The PDK used here is ASAP7 with modified .lib files: the timing, capacitance and power values were changed, while the .lef, .gds and wire RC files are unchanged. All results below are for the modified .lib, and differ from what the original PDK gives.

==> src/rtl/sdram_port_arb.sv <==
`default_nettype none
// sdram_port_arb: two-port round-robin arbiter feeding one SDRAM controller command channel,
// with per-transaction watchdog.  Rev 1.0
module sdram_port_arb #(
    parameter int IAddrWidth    = 22,
    parameter int DataWidth     = 16,
    parameter int TimeoutCycles = 1024
) (
    input  logic                  i_dram_clk,
    input  logic                  i_rst_n,
    input  logic                  i_p0_req,
    input  logic                  i_p1_req,
    input  logic                  i_p0_we,
    input  logic                  i_p1_we,
    input  logic [IAddrWidth-1:0] i_p0_addr,
    input  logic [IAddrWidth-1:0] i_p1_addr,
    input  logic [DataWidth-1:0]  i_p0_wdata,
    input  logic [DataWidth-1:0]  i_p1_wdata,
    output logic                  o_p0_ack,
    output logic                  o_p1_ack,
    output logic                  o_p0_rvalid,
    output logic                  o_p1_rvalid,
    output logic [DataWidth-1:0]  o_p0_rdata,
    output logic [DataWidth-1:0]  o_p1_rdata,
    output logic                  o_wr_req,
    output logic                  o_rd_req,
    output logic [IAddrWidth-1:0] o_wr_addr,
    output logic [IAddrWidth-1:0] o_rd_addr,
    output logic [DataWidth-1:0]  o_wr_data,
    input  logic                  i_cmd_accept,
    input  logic                  i_cmd_done,
    input  logic [DataWidth-1:0]  i_rd_data,
    input  logic                  i_rd_rdy,
    output logic                  o_err
);
    localparam int CntWidth = (TimeoutCycles > 1) ? $clog2(TimeoutCycles) : 1;
    localparam logic [CntWidth-1:0] CntLast = CntWidth'(TimeoutCycles - 1);

    typedef enum logic [1:0] {
        IDLE = 2'd0,
        REQ  = 2'd1,
        BUSY = 2'd2
    } state_t;

    state_t                state;
    logic                  last_grant;
    logic                  owner;
    logic                  owner_we;
    logic [CntWidth-1:0]   wd_cnt;

    logic                  grant_port;
    logic                  sel_we;
    logic [IAddrWidth-1:0] sel_addr;
    logic [DataWidth-1:0]  sel_wdata;
    logic                  in_txn;
    logic                  finishing;
    logic                  expire;
    logic                  rd_capture;

    always_comb begin
        grant_port = (i_p0_req && i_p1_req) ? ~last_grant : i_p1_req;
        sel_we     = grant_port ? i_p1_we    : i_p0_we;
        sel_addr   = grant_port ? i_p1_addr  : i_p0_addr;
        sel_wdata  = grant_port ? i_p1_wdata : i_p0_wdata;
        in_txn     = (state == REQ) || (state == BUSY);
        // done only counts in REQ when accept arrives in the same cycle
        finishing  = i_cmd_done && ((state == BUSY) || ((state == REQ) && i_cmd_accept));
        expire     = in_txn && !finishing && (wd_cnt == CntLast);
        rd_capture = in_txn && !owner_we && i_rd_rdy && !expire;
    end

    always_ff @(posedge i_dram_clk or negedge i_rst_n) begin
        if (!i_rst_n) begin
            state       <= IDLE;
            last_grant  <= 1'b1;
            owner       <= 1'b0;
            owner_we    <= 1'b0;
            wd_cnt      <= '0;
            o_p0_ack    <= 1'b0;
            o_p1_ack    <= 1'b0;
            o_p0_rvalid <= 1'b0;
            o_p1_rvalid <= 1'b0;
            o_p0_rdata  <= '0;
            o_p1_rdata  <= '0;
            o_wr_req    <= 1'b0;
            o_rd_req    <= 1'b0;
            o_wr_addr   <= '0;
            o_rd_addr   <= '0;
            o_wr_data   <= '0;
            o_err       <= 1'b0;
        end else begin
            o_p0_ack    <= 1'b0;
            o_p1_ack    <= 1'b0;
            o_p0_rvalid <= 1'b0;
            o_p1_rvalid <= 1'b0;
            o_err       <= 1'b0;

            if (rd_capture) begin
                if (owner) begin
                    o_p1_rdata  <= i_rd_data;
                    o_p1_rvalid <= 1'b1;
                end else begin
                    o_p0_rdata  <= i_rd_data;
                    o_p0_rvalid <= 1'b1;
                end
            end

            case (state)
                IDLE: begin
                    if (i_p0_req || i_p1_req) begin
                        last_grant <= grant_port;
                        owner      <= grant_port;
                        owner_we   <= sel_we;
                        o_wr_addr  <= sel_addr;
                        o_rd_addr  <= sel_addr;
                        o_wr_data  <= sel_wdata;
                        o_wr_req   <= sel_we;
                        o_rd_req   <= ~sel_we;
                        o_p0_ack   <= ~grant_port;
                        o_p1_ack   <= grant_port;
                        wd_cnt     <= '0;
                        state      <= REQ;
                    end
                end
                REQ, BUSY: begin
                    if (finishing) begin
                        o_wr_req <= 1'b0;
                        o_rd_req <= 1'b0;
                        state    <= IDLE;
                    end else if (expire) begin
                        o_wr_req <= 1'b0;
                        o_rd_req <= 1'b0;
                        o_err    <= 1'b1;
                        state    <= IDLE;
                    end else begin
                        wd_cnt <= wd_cnt + 1'b1;
                        if ((state == REQ) && i_cmd_accept) begin
                            o_wr_req <= 1'b0;
                            o_rd_req <= 1'b0;
                            state    <= BUSY;
                        end
                    end
                end
                default: state <= IDLE;
            endcase
        end
    end
endmodule
`default_nettype wire

==> config.mk <==
export PLATFORM = asap7
export DESIGN_NAME = sdram_port_arb
export DESIGN_NICKNAME = d
export VERILOG_FILES = /design/src/rtl/sdram_port_arb.sv
export SDC_FILE = /design/constraint.sdc
export NUM_CORES = 1
export LEC_CHECK = 0
export BUFFER_PORTS_ARGS = -buffer_cell BUFx2_ASAP7_75t_R
export CORE_ASPECT_RATIO = 0.75
export CORE_MARGIN = 2
export CORE_UTILIZATION = 40
export CORNER = TC
export CTS_CLUSTER_SIZE = 8
export DETAILED_ROUTE_END_ITERATION = 10
export HOLD_SLACK_MARGIN = 6.0
export PLACE_DENSITY = 0.67
export SETUP_SLACK_MARGIN = 20.0
export SLEW_MARGIN = 40
export SYNTH_ARGS = -nofsm -noshare
export SYNTH_HDL_FRONTEND = slang
export SYNTH_SLANG_ARGS = --single-unit
export TC_NLDM_LIB_FILES = /design/modified/asap7sc7p5t_AO_RVT_TT_nldm_211120.lib /design/modified/asap7sc7p5t_INVBUF_RVT_TT_nldm_220122.lib /design/modified/asap7sc7p5t_OA_RVT_TT_nldm_211120.lib /design/modified/asap7sc7p5t_SIMPLE_RVT_TT_nldm_211120.lib /design/modified/asap7sc7p5t_SEQ_RVT_TT_nldm_220123.lib
==> constraint.sdc <==
# times in ps, capacitances in fF
create_clock -name i_dram_clk -period 1133 [get_ports i_dram_clk]
set_clock_uncertainty 5 [all_clocks]
set_input_delay 169.95 -clock i_dram_clk [delete_from_list [all_inputs] [get_ports i_dram_clk]]
set_output_delay 169.95 -clock i_dram_clk [all_outputs]
set_load 5 [all_outputs]
==> asap7_excerpts/config.mk <==
# From asap7/config.mk (excerpt)
# The design's config.mk overrides what is set with ?=.
export DONT_USE_CELLS          = *x1p*_ASAP7* *xp*_ASAP7*
export DONT_USE_CELLS          += SDF* ICG*
export MIN_ROUTING_LAYER       ?= M2
export MIN_CLK_ROUTING_LAYER   ?= M4
export MAX_ROUTING_LAYER       ?= M7
==> asap7_excerpts/tech.lef <==
# From asap7/lef/asap7_tech_1x_201209.lef (excerpt)
LAYER M1
  TYPE ROUTING ;
  DIRECTION VERTICAL ;
  PITCH 0.036 ;
  WIDTH 0.018 ;
END M1
LAYER M2
  TYPE ROUTING ;
  DIRECTION HORIZONTAL ;
  WIDTH 0.018 ;
  PITCH 0.045 0.036 ;
END M2
LAYER M3
  TYPE ROUTING ;
  DIRECTION VERTICAL ;
  PITCH 0.036 ;
  WIDTH 0.018 ;
END M3
LAYER M4
  TYPE ROUTING ;
  DIRECTION HORIZONTAL ;
  PITCH 0.048 ;
  WIDTH 0.024 ;
END M4
LAYER M5
  TYPE ROUTING ;
  DIRECTION VERTICAL ;
  PITCH 0.048 ;
  WIDTH 0.024 ;
END M5
LAYER M6
  TYPE ROUTING ;
  DIRECTION HORIZONTAL ;
  PITCH 0.064 ;
  WIDTH 0.032 ;
END M6
LAYER M7
  TYPE ROUTING ;
  DIRECTION VERTICAL ;
  PITCH 0.064 ;
  WIDTH 0.032 ;
  TYPE ROUTING ;
  DIRECTION VERTICAL ;
END M7
# From asap7/lef/asap7sc7p5t_28_R_1x_220121a.lef (excerpt)
SITE asap7sc7p5t
  CLASS CORE ;
  SIZE 0.054 BY 0.270 ;
END asap7sc7p5t
==> asap7_excerpts/setRC.tcl <==
# From asap7/setRC.tcl (excerpt)
# Resistance in kohm and capacitance in fF, per um of wire. Final timing uses extracted values instead.
set_layer_rc -layer M2 -resistance 4.62311E-02 -capacitance 1.84542E-01
set_layer_rc -layer M3 -resistance 3.63251E-02 -capacitance 1.53955E-01
set_layer_rc -layer M4 -resistance 2.03083E-02 -capacitance 1.89434E-01
set_layer_rc -layer M5 -resistance 1.93005E-02 -capacitance 1.71593E-01
set_layer_rc -layer M6 -resistance 1.18619E-02 -capacitance 1.76146E-01
set_layer_rc -layer M7 -resistance 1.25311E-02 -capacitance 1.47030E-01
set_wire_rc -signal -resistance 3.23151E-02 -capacitance 1.73323E-01
set_wire_rc -clock -resistance 5.13971E-02 -capacitance 1.44549E-01
==> asap7_excerpts/modified/cells.lib <==
/* modified .lib (not the original values) */
/* An excerpt, not the whole library; the values are the modified ones that the flow read. It holds,
   for a selection of cell families, the type with the most total area after synthesis (run 1). It
   also covers part of the worst setup path after synthesis (run 1). Some of that path's arcs have
   their delay table, with only the index points near the path's slews and loads. Where several
   tables fit an arc's edges, the slowest sets its delay; tables that set no delay on this path are
   left out. Further tables are examples, with their first few index points only. Units and nominal
   conditions, the same in each file, are given once. Everything else is left out. */
/* /design/modified/asap7sc7p5t_AO_RVT_TT_nldm_211120.lib (modified) */
library (asap7sc7p5t_AO_RVT_TT_nldm_211120) {
  delay_model : table_lookup;
  capacitive_load_unit (1,ff);
  leakage_power_unit : "1pW";
  time_unit : "1ps";
  voltage_unit : "1V";
  input_threshold_pct_fall : 50;
  input_threshold_pct_rise : 50;
  nom_voltage : 0.7;
  output_threshold_pct_fall : 50;
  output_threshold_pct_rise : 50;
  slew_lower_threshold_pct_fall : 10;
  slew_lower_threshold_pct_rise : 10;
  slew_upper_threshold_pct_fall : 90;
  slew_upper_threshold_pct_rise : 90;
  lu_table_template (delay_template_7x7_x1) {
    variable_1 : input_net_transition;
    variable_2 : total_output_net_capacitance;
  }
  power_lut_template (power_template_7x7_x1) {
    variable_1 : input_transition_time;
    variable_2 : total_output_net_capacitance;
  }
  cell (AOI211x1_ASAP7_75t_R) {
    area : 0.17496;
    pin (Y) {
      direction : output;
      function : "(!A1 * !B * !C) + (!A2 * !B * !C)";
      timing () {
        related_pin : "B";
        timing_sense : negative_unate;
        timing_type : combinational;
        when : "(!A1 * A2 * !C)";
        cell_rise (delay_template_7x7_x1) {
          index_1 ("5, 10, 20");
          index_2 ("0.72, 1.44");
          values ( \
            "14.252, 18.9176", \
            "15.6257, 20.3215", \
            "18.3622, 23.1103" \
          );
        }
      }
    }
    pin (A1) {
      direction : input;
      capacitance : 0.648868;
      rise_capacitance : 0.642555;
      fall_capacitance : 0.648868;
    }
    pin (A2) {
      direction : input;
      capacitance : 0.714996;
      rise_capacitance : 0.702526;
      fall_capacitance : 0.714996;
    }
    pin (B) {
      direction : input;
      capacitance : 0.695731;
      rise_capacitance : 0.684901;
      fall_capacitance : 0.695731;
    }
    pin (C) {
      direction : input;
      capacitance : 0.76171;
      rise_capacitance : 0.76171;
      fall_capacitance : 0.761173;
    }
  }
  cell (AOI21x1_ASAP7_75t_R) {
    area : 0.11664;
    leakage_power () {
      value : 120.611;
    }
    pin (Y) {
      direction : output;
      function : "(!A1 * !B) + (!A2 * !B)";
      internal_power () {
        related_pin : "B";
        when : "(!A1 * !A2)";
        rise_power (power_template_7x7_x1) {
          index_1 ("5, 10");
          index_2 ("0.36, 0.72, 1.44");
          values ( \
            "0.223218, 0.226692, 0.23093", \
            "0.218163, 0.222482, 0.226391" \
          );
        }
      }
    }
    pin (A1) {
      direction : input;
      capacitance : 0.878891;
      rise_capacitance : 0.868076;
      fall_capacitance : 0.878891;
    }
    pin (A2) {
      direction : input;
      capacitance : 0.760998;
      rise_capacitance : 0.760998;
      fall_capacitance : 0.760347;
    }
    pin (B) {
      direction : input;
      capacitance : 0.896152;
      rise_capacitance : 0.896152;
      fall_capacitance : 0.894596;
    }
  }
}
/* /design/modified/asap7sc7p5t_INVBUF_RVT_TT_nldm_220122.lib (modified) */
library (asap7sc7p5t_INVBUF_RVT_TT_nldm_211120) {
  lu_table_template (delay_template_7x7_x1) {
    variable_1 : input_net_transition;
    variable_2 : total_output_net_capacitance;
  }
  power_lut_template (power_template_7x7_x1) {
    variable_1 : input_transition_time;
    variable_2 : total_output_net_capacitance;
  }
  cell (BUFx2_ASAP7_75t_R) {
    area : 0.0729;
    leakage_power () {
      value : 66.8487;
    }
    pin (Y) {
      direction : output;
      function : "A";
    }
    pin (A) {
      direction : input;
      capacitance : 0.507565;
      rise_capacitance : 0.507565;
      fall_capacitance : 0.507518;
    }
  }
  cell (BUFx6f_ASAP7_75t_R) {
    area : 0.1458;
    pin (Y) {
      direction : output;
      function : "A";
      timing () {
        related_pin : "A";
        timing_sense : positive_unate;
        timing_type : combinational;
        cell_rise (delay_template_7x7_x1) {
          index_1 ("20, 40");
          index_2 ("2.88, 5.76");
          values ( \
            "31.7581, 35.6328", \
            "39.7836, 43.777" \
          );
        }
        cell_fall (delay_template_7x7_x1) {
          index_1 ("20, 40, 80");
          index_2 ("2.88, 5.76");
          values ( \
            "34.2292, 37.801", \
            "43.9107, 47.6597", \
            "57.2814, 61.3624" \
          );
        }
      }
    }
    pin (A) {
      direction : input;
      capacitance : 1.14273;
      rise_capacitance : 1.14161;
      fall_capacitance : 1.14273;
    }
  }
  cell (INVx1_ASAP7_75t_R) {
    area : 0.04374;
    leakage_power () {
      value : 32.23;
    }
    pin (Y) {
      direction : output;
      function : "!A";
      timing () {
        related_pin : "A";
        timing_sense : negative_unate;
        timing_type : combinational;
        cell_rise (delay_template_7x7_x1) {
          index_1 ("5, 10");
          index_2 ("0.72, 1.44");
          values ( \
            "8.01229, 11.4158", \
            "10.0913, 13.4744" \
          );
        }
      }
      internal_power () {
        related_pin : "A";
        rise_power (power_template_7x7_x1) {
          index_1 ("5, 10, 20");
          index_2 ("0.72, 1.44, 2.88");
          values ( \
            "0.0692983, 0.0711115, 0.0723364", \
            "0.0662551, 0.0679657, 0.0684895", \
            "0.065188, 0.0662693, 0.0684188" \
          );
        }
      }
    }
    pin (A) {
      direction : input;
      capacitance : 0.681921;
      rise_capacitance : 0.681921;
      fall_capacitance : 0.681612;
    }
  }
}
/* /design/modified/asap7sc7p5t_OA_RVT_TT_nldm_211120.lib (modified) */
library (asap7sc7p5t_OA_RVT_TT_nldm_211120) {
  lu_table_template (delay_template_7x7_x1) {
    variable_1 : input_net_transition;
    variable_2 : total_output_net_capacitance;
  }
  cell (OA211x2_ASAP7_75t_R) {
    area : 0.11664;
    leakage_power () {
      value : 99.821;
    }
    pin (Y) {
      direction : output;
      function : "(A1 * B * C) + (A2 * B * C)";
    }
    pin (A1) {
      direction : input;
      capacitance : 0.444164;
      rise_capacitance : 0.439642;
      fall_capacitance : 0.444164;
    }
    pin (A2) {
      direction : input;
      capacitance : 0.470386;
      rise_capacitance : 0.470152;
      fall_capacitance : 0.470386;
    }
    pin (B) {
      direction : input;
      capacitance : 0.358369;
      rise_capacitance : 0.358369;
      fall_capacitance : 0.35267;
    }
    pin (C) {
      direction : input;
      capacitance : 0.368053;
      rise_capacitance : 0.368053;
      fall_capacitance : 0.360229;
    }
  }
  cell (OA21x2_ASAP7_75t_R) {
    area : 0.10206;
    pin (Y) {
      direction : output;
      function : "(A1 * B) + (A2 * B)";
      timing () {
        related_pin : "B";
        timing_sense : positive_unate;
        timing_type : combinational;
        when : "(A1 * !A2)";
        cell_rise (delay_template_7x7_x1) {
          index_1 ("5, 10, 20");
          index_2 ("1.44, 2.88");
          values ( \
            "26.1514, 30.5646", \
            "27.5323, 31.9435", \
            "30.2789, 34.683" \
          );
        }
      }
    }
    pin (A1) {
      direction : input;
      capacitance : 0.504762;
      rise_capacitance : 0.497902;
      fall_capacitance : 0.504762;
    }
    pin (A2) {
      direction : input;
      capacitance : 0.532251;
      rise_capacitance : 0.531371;
      fall_capacitance : 0.532251;
    }
    pin (B) {
      direction : input;
      capacitance : 0.521115;
      rise_capacitance : 0.521115;
      fall_capacitance : 0.514251;
    }
  }
}
/* /design/modified/asap7sc7p5t_SIMPLE_RVT_TT_nldm_211120.lib (modified) */
library (asap7sc7p5t_SIMPLE_RVT_TT_nldm_211120) {
  lu_table_template (delay_template_7x7_x1) {
    variable_1 : input_net_transition;
    variable_2 : total_output_net_capacitance;
  }
  cell (AND4x1_ASAP7_75t_R) {
    area : 0.10206;
    leakage_power () {
      value : 66.332;
    }
    pin (Y) {
      direction : output;
      function : "(A * B * C * D)";
      timing () {
        related_pin : "A";
        timing_sense : positive_unate;
        timing_type : combinational;
        cell_rise (delay_template_7x7_x1) {
          index_1 ("5, 10");
          index_2 ("0.72, 1.44, 2.88");
          values ( \
            "37.2468, 43.0809, 52.9533", \
            "38.8432, 44.7272, 54.5268" \
          );
        }
      }
    }
    pin (A) {
      direction : input;
      capacitance : 0.535158;
      rise_capacitance : 0.534117;
      fall_capacitance : 0.535158;
    }
    pin (B) {
      direction : input;
      capacitance : 0.497269;
      rise_capacitance : 0.497269;
      fall_capacitance : 0.487052;
    }
    pin (C) {
      direction : input;
      capacitance : 0.494374;
      rise_capacitance : 0.494374;
      fall_capacitance : 0.482481;
    }
    pin (D) {
      direction : input;
      capacitance : 0.511001;
      rise_capacitance : 0.511001;
      fall_capacitance : 0.499322;
    }
  }
  cell (NAND2x1_ASAP7_75t_R) {
    area : 0.08748;
    leakage_power () {
      value : 58.3907;
    }
    pin (Y) {
      direction : output;
      function : "(!A) + (!B)";
      timing () {
        related_pin : "A";
        timing_sense : negative_unate;
        timing_type : combinational;
        cell_rise (delay_template_7x7_x1) {
          index_1 ("5, 10, 20");
          index_2 ("0.72, 1.44");
          values ( \
            "17.0184, 21.8797", \
            "19.8317, 24.8526", \
            "25.8311, 30.7574" \
          );
        }
      }
    }
    pin (A) {
      direction : input;
      capacitance : 1.01989;
      rise_capacitance : 1.01989;
      fall_capacitance : 0.98259;
    }
    pin (B) {
      direction : input;
      capacitance : 1.02004;
      rise_capacitance : 1.01851;
      fall_capacitance : 1.02004;
    }
  }
  cell (NOR2x1_ASAP7_75t_R) {
    area : 0.08748;
    leakage_power () {
      value : 56.6233;
    }
    pin (Y) {
      direction : output;
      function : "(!A * !B)";
      timing () {
        related_pin : "A";
        timing_sense : negative_unate;
        timing_type : combinational;
        cell_rise (delay_template_7x7_x1) {
          index_1 ("5, 10, 20");
          index_2 ("0.72, 1.44");
          values ( \
            "14.9088, 19.4157", \
            "17.3242, 21.8666", \
            "21.159, 26.2137" \
          );
        }
      }
    }
    pin (A) {
      direction : input;
      capacitance : 1.02139;
      rise_capacitance : 0.983018;
      fall_capacitance : 1.02139;
    }
    pin (B) {
      direction : input;
      capacitance : 1.03752;
      rise_capacitance : 1.03752;
      fall_capacitance : 1.035;
    }
  }
  cell (OR4x1_ASAP7_75t_R) {
    area : 0.10206;
    leakage_power () {
      value : 47.0783;
    }
    pin (Y) {
      direction : output;
      function : "(A) + (B) + (C) + (D)";
      timing () {
        related_pin : "C";
        timing_sense : positive_unate;
        timing_type : combinational;
        cell_fall (delay_template_7x7_x1) {
          index_1 ("5, 10, 20, 40, 80, 160");
          index_2 ("0.72, 1.44, 2.88");
          values ( \
            "55.7583, 62.0573, 72.3123", \
            "57.3843, 63.6938, 73.9344", \
            "60.5177, 66.8509, 77.0637", \
            "66.4981, 72.8109, 83.0071", \
            "75.8023, 82.3971, 92.9913", \
            "89.5885, 96.4906, 107.557" \
          );
        }
      }
      timing () {
        related_pin : "D";
        timing_sense : positive_unate;
        timing_type : combinational;
        cell_rise (delay_template_7x7_x1) {
          index_1 ("5, 10, 20");
          index_2 ("0.72, 1.44");
          values ( \
            "22.9637, 27.8704", \
            "25.6793, 30.5742", \
            "30.7067, 35.5699" \
          );
        }
      }
    }
    pin (A) {
      direction : input;
      capacitance : 0.453093;
      rise_capacitance : 0.453093;
      fall_capacitance : 0.450298;
    }
    pin (B) {
      direction : input;
      capacitance : 0.41941;
      rise_capacitance : 0.411216;
      fall_capacitance : 0.41941;
    }
    pin (C) {
      direction : input;
      capacitance : 0.416311;
      rise_capacitance : 0.408142;
      fall_capacitance : 0.416311;
    }
    pin (D) {
      direction : input;
      capacitance : 0.431096;
      rise_capacitance : 0.421642;
      fall_capacitance : 0.431096;
    }
  }
  cell (TIEHIx1_ASAP7_75t_R) {
    area : 0.04374;
    leakage_power () {
      value : 0.745308;
    }
    pin (H) {
      direction : output;
      function : "1";
    }
  }
  cell (XOR2x2_ASAP7_75t_R) {
    area : 0.16038;
    leakage_power () {
      value : 186.65;
    }
    pin (Y) {
      direction : output;
      function : "(A * !B) + (!A * B)";
      timing () {
        related_pin : "A";
        timing_sense : positive_unate;
        timing_type : combinational;
        when : "!B";
        cell_rise (delay_template_7x7_x1) {
          index_1 ("5, 10");
          index_2 ("1.44, 2.88, 5.76");
          values ( \
            "36.0598, 42.1754, 52.6565", \
            "37.9482, 44.0596, 54.5405" \
          );
        }
      }
    }
    pin (A) {
      direction : input;
      capacitance : 0.755086;
      rise_capacitance : 0.688101;
      fall_capacitance : 0.755086;
    }
    pin (B) {
      direction : input;
      capacitance : 0.797065;
      rise_capacitance : 0.797065;
      fall_capacitance : 0.790756;
    }
  }
}
/* /design/modified/asap7sc7p5t_SEQ_RVT_TT_nldm_220123.lib (modified) */
library (asap7sc7p5t_SEQ_RVT_TT_nldm_220123) {
  lu_table_template (delay_template_7x7) {
    variable_1 : input_net_transition;
    variable_2 : total_output_net_capacitance;
  }
  power_lut_template (passive_power_template_7x1) {
    variable_1 : input_transition_time;
  }
  cell (DFFASRHQNx1_ASAP7_75t_R) {
    area : 0.37908;
    leakage_power () {
      value : 135.621;
    }
    pin (QN) {
      direction : output;
      function : "IQN";
      timing () {
        related_pin : "CLK";
        timing_sense : non_unate;
        timing_type : rising_edge;
        cell_fall (delay_template_7x7) {
          index_1 ("5, 10");
          index_2 ("2.88, 5.76");
          values ( \
            "71.9212, 86.2905", \
            "73.7716, 88.1407" \
          );
        }
      }
    }
    pin (CLK) {
      direction : input;
      capacitance : 0.50456;
      rise_capacitance : 0.50456;
      fall_capacitance : 0.502595;
      internal_power () {
        when : "(!D * !RESETN * !SETN * !QN)";
        rise_power (passive_power_template_7x1) {
          index_1 ("5, 10, 20");
          values ( \
            "0.152198, 0.150542, 0.14776" \
          );
        }
      }
    }
    pin (D) {
      direction : input;
      capacitance : 0.61223;
      rise_capacitance : 0.61223;
      fall_capacitance : 0.609043;
    }
    pin (RESETN) {
      direction : input;
      capacitance : 0.806371;
      rise_capacitance : 0.806371;
      fall_capacitance : 0.803683;
    }
    pin (SETN) {
      direction : input;
      capacitance : 1.1766;
      rise_capacitance : 1.17419;
      fall_capacitance : 1.1766;
    }
    ff (IQN,IQNN) {
      clear : "!SETN";
      clocked_on : "CLK";
      next_state : "!D";
      preset : "!RESETN";
    }
  }
}
The following results are with the modified .lib, not the original.
== Yosys cells after proc, flatten, opt, wreduce, memory -nomap -nowiden ==
Cells that the tools add are included.

* Add/sub/neg operators: 1
* $mul: 0
* Divide/modulo/power cells: 0
* Order comparisons: 0
* Equal/unequal tests: 7
* Shift-type cells: 0
* Mux-type cells: 31
* Bitwise gates (word level): 4
* Reduce and logical (&&, ||, !) cells: 23

{| class="wikitable"
|+ Operators by type and width
! kind !! number
|-
| $mux W10 || 3
|-
| $mux W22 || 1
|-
| $pmux W10 S2 || 1
|-
| $mux W1 || 18
|-
| $mux W16 || 1
|-
| $add A10 B1 Y10 const B || 1
|-
| $eq A10 B10 Y1 const B || 1
|-
| $logic_and A1 B1 Y1 || 8
|-
| $mux W2 || 4
|-
| $reduce_and A2 Y1 || 4
|-
| $ne A2 B2 Y1 const B || 3
|-
| $ne A4 B4 Y1 const B || 1
|-
| $not A1 Y1 || 4
|-
| $pmux W1 S2 || 2
|-
| $pmux W2 S2 || 1
|-
| $reduce_and A4 Y1 || 1
|-
| $logic_not A1 Y1 || 3
|-
| $logic_or A1 B1 Y1 || 3
|-
| $reduce_and A3 Y1 || 1
|-
| $eq A2 B1 Y1 const B || 1
|-
| $eq A2 B2 Y1 const B || 1
|-
| $logic_not A2 Y1 || 1
|-
| $reduce_bool A2 Y1 || 1
|-
| $reduce_or A2 Y1 || 1
|}

* Bits in registers: 92
* Latch bits: 0
* RAM bits: 0
* Bits in read-only memories: 0
* Output and inout port bits: 99
* Logic and storage cells: 82
* Memories: 0

== Longest topological paths before layout ==
Gate-level depths: netlist (run 1).

* Depth in word-level cells: 10
* Gate-level depth with buffers: 9
* Gate-level depth less buffers: 5

== Worst setup path after synthesis (run 1) ==
No wires, ideal clock.

* Path type: reg-to-reg
* Start: reg wd_cnt[2]
* End: reg o_p1_rdata[11]
* Data arrival time: 453.0 ps
* Data required time: 1105.4 ps
* Setup slack: 652.5 ps
* Stages on the path, launching flop included: 10
* Buffers on the path: 4
* Clock period less this slack: 480.5 ps
* Path through: DFFASRHQNx1 -> OR4x1 -> BUFx6f -> OR4x1 -> BUFx6f -> AOI211x1 -> BUFx3 -> BUFx6f -> OR4x1 -> OA21x2

* Cells in the longest elaborated chain, start to end: 5

{| class="wikitable"
|+ RTL lines
! item !! RTL line !! RTL
|-
| start, declared || 49 || <nowiki>logic [CntWidth-1:0] wd_cnt;</nowiki>
|-
| start signal, assigned || 136 || <nowiki>wd_cnt <= wd_cnt + 1'b1;</nowiki>
|-
| $eq A10 B10 Y1 || 68 || <nowiki>expire = in_txn && !finishing && (wd_cnt == CntLast);</nowiki>
|-
| $logic_and A1 B1 Y1 || 68 ||
|-
| $logic_not A1 Y1 || 69 || <nowiki>rd_capture = in_txn && !owner_we && i_rd_rdy && !expire;</nowiki>
|-
| $logic_and A1 B1 Y1 || 69 ||
|-
| $reduce_and A2 Y1 (no line) || - ||
|-
| end signal, assigned || 100 || <nowiki>o_p1_rdata <= i_rd_data;</nowiki>
|-
| end, declared || 24 || <nowiki>output logic [DataWidth-1:0] o_p1_rdata,</nowiki>
|}

No other way between the ends.
A chain may end at the register's enable or synchronous reset.

== Final worst setup path (run 1) ==
* Start: reg wd_cnt[0]
* End: reg o_p1_rdata[8]

Same word-level chain as after synthesis.

== The excerpt's cells in the synthesized netlist (run 1) ==
{| class="wikitable"
|+ Instances and area
! cell type !! number !! total area (µm²)
|-
| DFFASRHQNx1 || 92 || 34.875
|-
| INVx1 || 126 || 5.511
|-
| AOI21x1 || 37 || 4.316
|-
| OA211x2 || 36 || 4.199
|-
| BUFx2 || 53 || 3.864
|-
| NAND2x1 || 42 || 3.674
|-
| OA21x2 || 22 || 2.245
|-
| OR4x1 || 18 || 1.837
|-
| AND4x1 || 16 || 1.633
|-
| NOR2x1 || 10 || 0.875
|-
| BUFx6f || 4 || 0.583
|-
| AOI211x1 || 2 || 0.350
|-
| XOR2x2 || 1 || 0.160
|-
| TIEHIx1 || 1 || 0.044
|-
| other types (17) || 73 || 7.727
|-
| total || 533 || 71.894
|}

== Cell delays on the worst setup path before layout (run 1) ==
No wires, ideal clock.

* Path type: reg-to-reg
* Launch clock arrival: 0.0 ps

{| class="wikitable"
|+ Arc by arc
! cell type !! pins !! edges !! slew at the input (ps) !! fanout !! output load (fF) !! arc delay (ps) !! arrival at the output (ps)
|-
| DFFASRHQNx1 || CLK->QN || rise->fall || 0.0 || 4 || 3.03 || 70.8 || 70.8
|-
| OR4x1 || C->Y || fall->fall || 41.8 || 1 || 1.14 || 70.6 || 141.4
|-
| BUFx6f || A->Y || fall->fall || 27.1 || 7 || 5.10 || 40.5 || 181.9
|-
| OR4x1 || C->Y || fall->fall || 17.7 || 1 || 1.14 || 63.5 || 245.4
|-
| BUFx6f || A->Y || fall->fall || 27.0 || 6 || 4.84 || 40.1 || 285.5
|-
| AOI211x1 || B->Y || fall->rise || 17.2 || 3 || 1.41 || 22.1 || 307.6
|-
| BUFx3 || A->Y || rise->rise || 38.0 || 10 || 5.50 || 50.6 || 358.2
|-
| BUFx6f || A->Y || rise->rise || 33.6 || 10 || 4.70 || 39.7 || 397.9
|-
| OR4x1 || D->Y || rise->rise || 19.3 || 1 || 0.52 || 29.0 || 426.9
|-
| OA21x2 || B->Y || rise->rise || 13.9 || 1 || 0.61 || 26.1 || 453.0
|}

* Data arrival time: 453.0 ps
* Data required time: 1105.4 ps
* Setup slack: 652.5 ps

The following results are with the modified .lib, not the original.
==> summary.md, run 1 <==
| Metric | Value |
|---|---|
| HPWL after DPL | 1.46 mm |
| Critical Path RT | 1237 ps |
| Cell area after layout | 92.4 um2 |
| Maxcap violations | 0 |
| Vias in the first global route | 5,236 |
| Worst hold slack | 53.9 ps |
| CTS sink cnt | 92 |
| First-pass GRT wire length | 2.77 mm |
| Worst-Margin Slew | 167 ps |
| CTS buffer count | 9 |
| Sequential share of the synthesized area | 0.485 |
| Total Nets Final | 891 |
| Post-CTS Hold Buffers | 0 |
| GPL Wtd Cong | 0.566 |
| Clock Latency Late Sink | 114 ps |
| Number of standard cells after synthesis | 533 |
| Horiz. Die Dim | 19.5 um |
| Minimum clock period | 528 ps |
| # resized after CTS | 0 |
| Largest net degree at the start of global routing | 58 |
| CP arrival | 631 ps |
| Cell row count | 42 |
| Drt wl/cell | 2.04 um |
| Tcrit/Tclk final | 0.466 |
| DR iter-0 viols | 185 |
| Synthesized area per cell | 0.135 um2 |
| CTS Buffer Depth | 2 |
| Die Ht | 15.6 um |
| # DRC | 0 |
| Max-slew violation count | 0 |
| Routed wire length | 1.79 mm |
| CP max FO | 17 |
| Relative slew slack | 0.479 |
| Post-synth cell types | 31 |
| Crit path kind | flop to flop |
| Drt pass-1 iters | 4 |
| DR WL M3 | 845 um |
| GR Util All Layers | 0.0701 |
| RSZ-0062 raised after global routing | no |
| Vias per inst | 6.31 |
| Crit start category | flop |
| Multi-input combinational cell area | 26.7 um2 |
| PwrDens | 4930 nW/um2 |
| Share of cells above drive strength 1 | 0.379 |
| Mapped cell area | 71.9 um2 |
| Total grt overflow | 0 |
| IO Pins | 200 |
| Peak supply drop | 1970 uV |
| CTS tree | done |
| Static leakage | 35.2 nW |
| DIE AREA | 304 um2 |
| #FFs+latches synth | 92 |
| WL M2 | 607 um |
| Ant. Diodes | 0 |
| Initial Util | 0.412 |
| Fillers | 960 |
| Hold Crit Class | flop to flop |
| CP Capture Type | flop |
| H-tree levels | 3 |
| Area grow syn2layout | 28.5% |
| Wire length on M4 | 195 um |
| Fmax | 1.89 GHz |
| Ys Warns | 1 |
| Post-CTS Setup Repair Bufs | 0 |
| Post-route ant nets | 0 |
| Cell Area, Placed | 89.0 um2 |
| Worst-path clk slew | 47 ps |
| Via count | 5,548 |
| FF+latch area | 34.9 um2 |
| Port Buf Inserts | 199 |
| Root Buffer | BUFx4 |
| Outcome | completed |
| Final Hold Fails | 0 |
| Final setup viols | 0 |
| Core area | 175 um2 |
| Setup TNS Final | 0 ps |
where the power goes:
part	switching, W	internal (W)	total [W]
Clock	0.0000370	0.0000149	0.0000519
Sequential	0.0000264	0.0000878	0.000114
Combinational	0.000198	0.0000914	0.000289
Total	0.000261	0.000194	0.000455
cell type report:
type,count,area share
tie cells,92,0.0436
clock inverters,6,0.00837
inverters,126,0.0597
multi-input cells,255,0.289
well taps,84,0.0265
clock buffers,10,0.0112
repair buffers,214,0.184
flip-flops and latches,92,0.378
routing by layer:
layer / vias up / share of wire / GRT usage
M1: 2124 / - / -
M7: - / 0 / 0
M3: 375 / 0.47 / 0.139
M4: 146 / 0.11 / 0.0346
M5: 0 / 0.079 / 0.0333
M2: 2903 / 0.34 / 0.138
M6: 0 / 0 / 0
registers in the layout (all words and copies together), names as in the netlist:
name         cells
owner_we         1
o_wr_req         1
state            2
o_p0_ack         1
o_wr_data       16
o_p1_ack         1
wd_cnt          10
last_grant       1
o_p1_rvalid      1
o_p0_rvalid      1
owner            1
o_rd_addr       22
o_p1_rdata      16
o_rd_req         1
o_p0_rdata      16
o_err            1
logic make-up after synthesis:
| group | synth area share |
|---|---|
| AOI/OAI and AO/OA | 0.224 |
| xor gates and xnor gates | 0.00223 |
| buffers and inverters | 0.143 |
| DFF | 0.485 |
| other | 0.000608 |
| and+or+nand+nor | 0.144 |
placed cells by master, fill, tap and decap left out, types with 16 or more instances in the layout:
master and count:
AND4x1 16, AO21x1 28, AOI21x1 37, BUFx2 198, DFFASRHQNx1 92, INVx1 126, NAND2x1 42, OA211x2 36
OA21x2 22, OR4x1 18, TIEHIx1 92
worst max-delay path, stage by stage (launching register included):
cell         delay [ps]
DFFASRHQNx1          91
OR4x1               101
OR4x1               107
AO211x2              60
AND3x1               93
OA21x2               59
synth_stat cells, drive strengths merged:
cell	count	area [um2]
INV	126	5.51
DFFASRHQN	92	34.9
BUF	59	4.80
NAND2	42	3.67
AOI21	37	4.32
OA211	36	4.20
AO21	28	2.45
OA21	22	2.25
OR4	18	1.84
AND4	16	1.63
NOR2	10	0.875
AND3	7	0.612
OR3	7	0.627
OR2	5	0.437
AND2	4	0.350
AO221	4	0.583
OAI21	4	0.467
AO32	3	0.350
OAI22	3	0.437
AO211	2	0.467
AOI211	2	0.350
AO22	1	0.131
AOI22	1	0.146
NAND3	1	0.160
NOR3	1	0.160
TIEHI	1	0.0437
XOR2	1	0.160
stage by stage:
stage	utilization	total power [W]	setup slack (ps)	std cells
after floorplan	-	0.000341	652	624
after global placement	0.507	0.000401	581	853
after detailed placement	0.510	0.000407	610	857
after CTS	0.520	0.000459	612	873
after global routing	0.529	0.000477	590	879
final	0.529	0.000455	605	879
final timing paths:
check | from | endpoint | slack (ps) | cells past startpoint
max in group asynchronous | i_rst_n | o_p0_rdata[12] | 805 | 5
hold reg to reg | o_rd_addr[19] | o_rd_addr[19] | 54 | 1
min in group asynchronous | i_rst_n | o_p1_rdata[4] | 54 | 1
setup reg to reg | wd_cnt[0] | o_p1_rdata[8] | 605 | 5
setup / recovery | wd_cnt[0] | o_p1_rdata[8] | 605 | 5
hold / removal | o_rd_addr[19] | o_rd_addr[19] | 54 | 1
No activity file was read; power rests on OpenSTA's default activity.
==> inputs of run 2 (changes only) <==
--- a/config.mk
+++ b/config.mk
@@ -13,7 +13,7 @@
 export CTS_CLUSTER_SIZE = 8
 export DETAILED_ROUTE_END_ITERATION = 10
 export HOLD_SLACK_MARGIN = 6.0
-export PLACE_DENSITY = 0.67
+export PLACE_DENSITY = 0.69
 export SETUP_SLACK_MARGIN = 20.0
 export SLEW_MARGIN = 40
 export SYNTH_ARGS = -nofsm -noshare
==> constraint.sdc (replaced) <==
# times in ps, capacitances in fF
create_clock -name i_dram_clk -period 479 [get_ports i_dram_clk]
set_clock_uncertainty 5 [all_clocks]
set_input_delay 71.85 -clock i_dram_clk [delete_from_list [all_inputs] [get_ports i_dram_clk]]
set_output_delay 71.85 -clock i_dram_clk [all_outputs]
set_load 5 [all_outputs]
The following results are with the modified .lib, not the original.
==> run 2 against run 1 <==
  * Wire length rose by 7.9%
  * Worst hold slack worse by 44 ps
  * Sequential share of layout area is 2.3 points lower
  * Clock power grew 140%
  * Non-clock buffer count rose by 86
  * Fmax rose by 17%
  * Cell area rose by 6.6%
  * Sequential cell count unchanged
  * Sequential power is 140% higher
  * Critical path depth rose by 1
  * Largest power group unchanged
  * Highest routed layer is now M7
==> summary.md, run 2 (same netlist as run 1, synthesis figures left out) <==
| Metric | Value |
|---|---|
| Outcome | completed |
| CTS Buffer Depth | 2 |
| Most frequent cells in the layout | 281 x BUFx2, 126 x INVx1, 92 x DFFASRHQNx1, 92 x TIEHIx1, 42 x NAND2x1 |
| Minimum clock period | 450 ps |
| CTS sink cnt | 92 |
| Tcrit/Tclk final | 0.939 |
| Drt pass-1 iters | 4 |
| Worst hold slack | 10.2 ps |
| Worst-Margin Slew | 163 ps |
| Sw frac | 0.572 |
| GR Util All Layers | 0.0742 |
| Internal | 0.000471 W |
| Setup WS pre-CTS | 35.8 ps |
| Total grt overflow | 0 |
| Relative slew slack | 0.491 |
| Crit path kind | flop to flop |
| CP max FO | 16 |
| First-pass GRT wire length | 2.96 mm |
| Max-slew violation count | 0 |
| Reg-to-Reg Start | wd_cnt[0] |
| Clock Latency Late Sink | 115 ps |
| Critical Path RT | 570 ps |
| Most flops, register | o_rd_addr |
| Share of cells above drive strength 1 | 0.442 |
| PnR worst setup slack | 29.2 ps |
| Initial Util | 0.412 |
| DIE AREA | 304 um2 |
| Critical path cell sequence | OR4x1 -> OR4x1 -> AOI211x1 -> BUFx4f -> OR4x1 -> OA21x2 |
| Total power | 0.00110 W |
| Maxcap violations | 0 |
| Sequential share of power | 0.244 |
| R2R depth | 6 |
| RSZ-0062 raised after global routing | no |
| CP most frequent cell | OR4x1 |
| Cell Area, Placed | 89.6 um2 |
| CTS buffer count | 9 |
| Gate power share | 0.645 |
| DR iter-0 viols | 141 |
| Via count | 6,063 |
| Commonest non-fill, non-tap cell in the layout | BUFx2 |
| R2r setup slk | 29 ps |
| CTS tree | done |
| Hold worst-path end | o_wr_data[6] |
| PwrDens | 11,200 nW/um2 |
| Clock power share | 0.112 |
| Area grow syn2layout | 36.9% |
| GPL Wtd Cong | 0.582 |
| Hold path depth | 4 |
| Ant. Diodes | 0 |
| Routed wire length | 1.93 mm |
| Largest register FFs | 22 |
| Fillers | 876 |
| # DRC | 0 |
| Setup TNS Final | 0 ps |
| Static leakage | 38.4 nW |
| RR Endpoint | o_p1_rdata[5] |
| Hold Crit Class | input port to flop |
| Hold_sp | i_p0_wdata[6] |
| HPWL after DPL | 1.49 mm |
| Final Hold Fails | 0 |
| NetSw | 0.000629 W |
| Peak per-stage delay on the critical path | 92 ps |
| Fmax | 2.22 GHz |
| Critical path's slowest cell | DFFASRHQNx1 |
| Die Ht | 15.6 um |
| Post-route ant nets | 0 |
| Cell area after layout | 98.4 um2 |
| Cell row count | 42 |
| Horiz. Die Dim | 19.5 um |
| IO Pins | 200 |
| Largest net degree at the start of global routing | 76 |
| Worst-path clk slew | 49 ps |
| CP arrival | 540 ps |
| Core area | 175 um2 |
| Port Buf Inserts | 199 |
| Root Buffer | BUFx4 |
| CP Capture Type | flop |
| Drt wl/cell | 2.00 um |
| Vias in the first global route | 5,759 |
| Peak supply drop | 4790 uV |
| Crit start category | flop |
| H-tree levels | 3 |
| Final setup viols | 0 |
| Vias per inst | 6.28 |
| Total Nets Final | 977 |
==> run 2: cell types whose count changed in the layout (fill, tap and decap cells not counted), sizes merged <==
cell	change
BUF	+86
CKINVDC	-1
INV	+1
==> run 2: what timing repair did <==
action / CTS / global route
endpoints found under the setup margin: 0 / 12
setup buffers: 0 / 0
hold buffers: 66 / 17
resized for setup: 0 / 2
endpoints found under the hold margin: 95 / 27
==> run 2: worst max path at each step <==
stage | slack, ps | endpoint | start | cells after the start
floorplan | 9 | o_p1_rdata[11] | wd_cnt[0] | 9
global placement | 45 | o_p1_rdata[13] | wd_cnt[5] | 6
detailed placement | 36 | o_p1_rdata[14] | wd_cnt[0] | 6
CTS | 27 | o_p1_rdata[12] | wd_cnt[0] | 6
global route | 22 | o_p1_rdata[2] | wd_cnt[0] | 6
finish | 29 | o_p1_rdata[5] | wd_cnt[0] | 6
==> run 2: worst max-delay path, delay by kind of cell, from the launching register on <==
kind                   cells  cell delay, ps
AOI/OAI and AO/OA          2              83
buffers and inverters      1              69
DFF                        1              91
and+or+nand+nor            3             180
==> run 2: stage by stage <==
| step | cells | utilization |
|---|---|---|
| after global placement | 862 | 0.513 |
| after CTS | 944 | 0.550 |
| after detailed placement | 862 | 0.513 |
| final | 965 | 0.564 |
| after floorplan | 624 | - |
| after global routing | 965 | 0.564 |
==> run 2: power groups by stage <==
| stage | combinational (W) | sequential, W | clock [W] |
|---|---|---|---|
| 6_report | 0.000709 | 0.000268 | 0.000123 |
| 5_1_grt | 0.000746 | 0.000275 | 0.000131 |
| 4_1_cts | 0.000707 | 0.000269 | 0.000125 |
| 3_5_place_dp | 0.000692 | 0.000274 | 0 |
| 3_3_place_gp | 0.000687 | 0.000271 | 0 |
| 2_1_floorplan | 0.000545 | 0.000262 | 0 |
==> run 2: layout make-up <==
cell class | count | area, um2 | share of cell area
Clock buffer | 10 | 1.04 | 0.0105
Clock inverter | 6 | 0.569 | 0.00578
Inverter | 126 | 5.51 | 0.0560
Multi-Input combinational cell | 255 | 26.7 | 0.272
Sequential cell | 92 | 34.9 | 0.354
Tap cell | 84 | 2.45 | 0.0249
Tie cell | 92 | 4.02 | 0.0409
Timing Repair Buffer | 300 | 23.2 | 0.236
==> run 2: layer usage <==
metal / vias up / global-route usage / wire, um
M3: 433 / 0.150 / 929
M5: 2 / 0.0419 / 173
M7: - / 0 / 1
M4: 157 / 0.0275 / 175
M6: 2 / 0 / 0
M1: 2296 / - / -
M2: 3173 / 0.144 / 652
==> inputs of run 3 (changes only) <==
--- a/config.mk
+++ b/config.mk
@@ -5,6 +5,7 @@
 export SDC_FILE = /design/constraint.sdc
 export NUM_CORES = 1
 export LEC_CHECK = 0
+export ABC_AREA = 1
 export BUFFER_PORTS_ARGS = -buffer_cell BUFx2_ASAP7_75t_R
 export CORE_ASPECT_RATIO = 0.75
 export CORE_MARGIN = 2
The following results are with the modified .lib, not the original.
==> run 3 against run 2 <==
  * Wire length increased by 0.83%
  * Register-to-register slack improved by 32 ps
  * Worst hold slack improved by 1.2 ps
  * Utilization increased by 0.98 points
  * Cell area increased by 2.4%
  * Total power increased by 7.3%
==> summary.md, run 3 <==
| Metric | Value |
|---|---|
| Outcome | completed |
| Post-synth cell types | 28 |
| Maxcap violations | 0 |
| Port Buf Inserts | 199 |
| Most frequent cells in the layout | 310 x BUFx2, 123 x INVx1, 92 x DFFASRHQNx1, 92 x TIEHIx1, 71 x AOI21x1 |
| RSZ-0062 raised after global routing | no |
| Ys Warns | 1 |
| Setup TNS Final | 0 ps |
| # DRC | 0 |
| Sequential share of power | 0.215 |
| Drt pass-1 iters | 3 |
| Gate power share | 0.682 |
| Setup WS pre-CTS | 68.0 ps |
| Hold path depth | 3 |
| Most instantiated cells after synthesis | 123 x INVx1, 92 x DFFASRHQNx1, 71 x AOI21x1 |
| Peak supply drop | 4930 uV |
| Share of the synthesized area in the top cell type | 0.479 |
| Final setup viols | 0 |
| Initial Util | 0.415 |
| DR iter-0 viols | 73 |
| Number of standard cells after synthesis | 526 |
| PwrDens | 11,700 nW/um2 |
| Critical Path Start | state[1] |
| Post-route ant nets | 0 |
| Root Buffer | BUFx4 |
| CP Capture Type | flop |
| Crit start category | flop |
| Horiz. Die Dim | 19.6 um |
| Worst-Margin Slew | 143 ps |
| Critical Path RT | 567 ps |
| HPWL after DPL | 1.50 mm |
| Most common cell in the netlist | INVx1 |
| Minimum clock period | 417 ps |
| CP max FO | 32 |
| Largest net degree at the start of global routing | 46 |
| Clock Latency Late Sink | 114 ps |
| Commonest non-fill, non-tap cell in the layout | BUFx2 |
| Tcrit/Tclk final | 0.871 |
| Static leakage | 39.9 nW |
| Die Ht | 15.7 um |
| Share of cells above drive strength 1 | 0.477 |
| CTS sink cnt | 92 |
| R2R depth | 8 |
| Cell row count | 42 |
| Crit path kind | flop to flop |
| Area grow syn2layout | 38.4% |
| Dominant cell type by area after synthesis | DFFASRHQNx1 |
| Most flops, register | o_rd_addr |
| Hold Crit Class | input port to flop |
| Primary FF master, synth | DFFASRHQNx1 |
| Reg-to-Reg Start | state[1] |
| Via count | 6,005 |
| Mapped cell area | 72.9 um2 |
| Async S/R FF share, synth | 1.00 |
| CP arrival | 505 ps |
| Max-slew violation count | 0 |
| Wire length on M4 | 206 um |
| Routed wire length | 1.95 mm |
| DR WL M3 | 949 um |
| Top cells by area, synth | DFFASRHQNx1 48%, AOI21x1 11%, INVx1 7.4% |
| WL M2 | 655 um |
| CTS tree | done |
| Fillers | 909 |
| CTS Buffer Depth | 2 |
| Synthesized area per cell | 0.139 um2 |
| Sequential share of the synthesized area | 0.479 |
| Relative slew slack | 0.554 |
| Hold_sp | i_cmd_done |
| First-pass GRT wire length | 3.05 mm |
| Cell area after layout | 101 um2 |
| Fmax | 2.40 GHz |
| Drt wl/cell | 1.97 um |
| GR Util All Layers | 0.0765 |
| Ant. Diodes | 0 |
| # resized after CTS | 0 |
| H-tree levels | 3 |
| Vias per inst | 6.08 |
| Post-CTS Setup Repair Bufs | 0 |
| #FFs+latches synth | 92 |
| Dpl cells | 858 |
| Post-CTS Hold Buffers | 101 |
| Total grt overflow | 0 |
| PnR worst setup slack | 61.6 ps |
| Vias in the first global route | 5,929 |
| Internal | 0.000518 W |
| CTS buffer count | 9 |
| DIE AREA | 307 um2 |
| Total Nets Final | 999 |
| NetSw | 0.000663 W |
| Cell Area, Placed | 90.3 um2 |
| Largest register FFs | 22 |
| Sw frac | 0.561 |
| IO Pins | 200 |
| Worst-path clk slew | 44 ps |
| Fin cells | 987 |
| Final Hold Fails | 0 |
| Clock power share | 0.103 |
| Core area | 176 um2 |
| Finished Core Util | 0.574 |
| GPL Wtd Cong | 0.573 |
==> run 3: cell count changes in the layout (fill, tap and decap cells not counted), moves of 29 or more <==
| cell | previous run | this run |
|---|---|---|
| AOI21x1 | 37 | 71 |
| NAND2x1 | 42 | 9 |
| AND2x2 | 4 | 42 |
| BUFx2 | 281 | 310 |
| OA211x2 | 36 | 0 |
| OA22x2 | 0 | 35 |
==> run 3: worst paths after layout <==
check                                 to  slack [ps]
hold / removal                     o_err          11
max in group asynchronous  o_rd_addr[18]         227
setup reg to reg           o_p1_rdata[9]          62
hold reg to reg                 o_wr_req          57
min in group asynchronous  o_wr_data[14]          38
setup / recovery           o_p1_rdata[9]          62
==> run 3: layout make-up <==
class / instances / area [um2] / area share
multi-input combinational: 253 / 27.6 / 0.274
tap: 84 / 2.45 / 0.0243
clock buffer: 12 / 1.22 / 0.0121
tie: 92 / 4.02 / 0.0399
timing repair buffer: 325 / 24.5 / 0.243
sequential: 92 / 34.9 / 0.346
inverter: 125 / 5.51 / 0.0547
clock inverter: 4 / 0.583 / 0.00578
==> run 3: kinds of logic (layout without fill, tap and decap cells) <==
group | count (synthesis) | after routing | share of synthesized area
AOI/OAI and AO/OA | 176 | 176 | 0.283
xor gates and xnor gates | 1 | 1 | 0.00220
buffers and inverters | 180 | 466 | 0.141
DFF | 92 | 92 | 0.479
other | 1 | 92 | 0.000600
and+or+nand+nor | 76 | 76 | 0.0941
==> run 3: power by group through the flow <==
stage          clock, W  combinational (W)  sequential (W)
6_report       0.000122           0.000805        0.000254
5_1_grt        0.000132           0.000846        0.000260
4_1_cts        0.000125           0.000808        0.000254
3_5_place_dp          0           0.000749        0.000260
3_3_place_gp          0           0.000740        0.000259
2_1_floorplan         0           0.000599        0.000254
==> run 3: per-layer routing <==
layer  global-route usage  share of wire
M2                  0.149           0.34
M7                      0              0
M4                 0.0335           0.11
M3                  0.157           0.49
M5                 0.0348          0.070
M6                      0              0
==> run 3: per-stage QoR <==
step | total power (W) | hold WS [ps]
6_report | 0.00118 | 11.3
5_1_grt | 0.00124 | 6.13
4_1_cts | 0.00119 | 6.03
3_5_place_dp | 0.00101 | 59.5
3_3_place_gp | 0.000999 | 58.1
2_1_floorplan | 0.000854 | 38.3
==> run 3: critical path: stages, from the launching register on <==
cell and delay, ps:
DFFASRHQNx1 96, INVx3 23, NOR2x2 32, NOR2x2 37, OR3x1 68, AOI21x1 24, BUFx6f 62, AOI21x1 22
AOI21x1 20
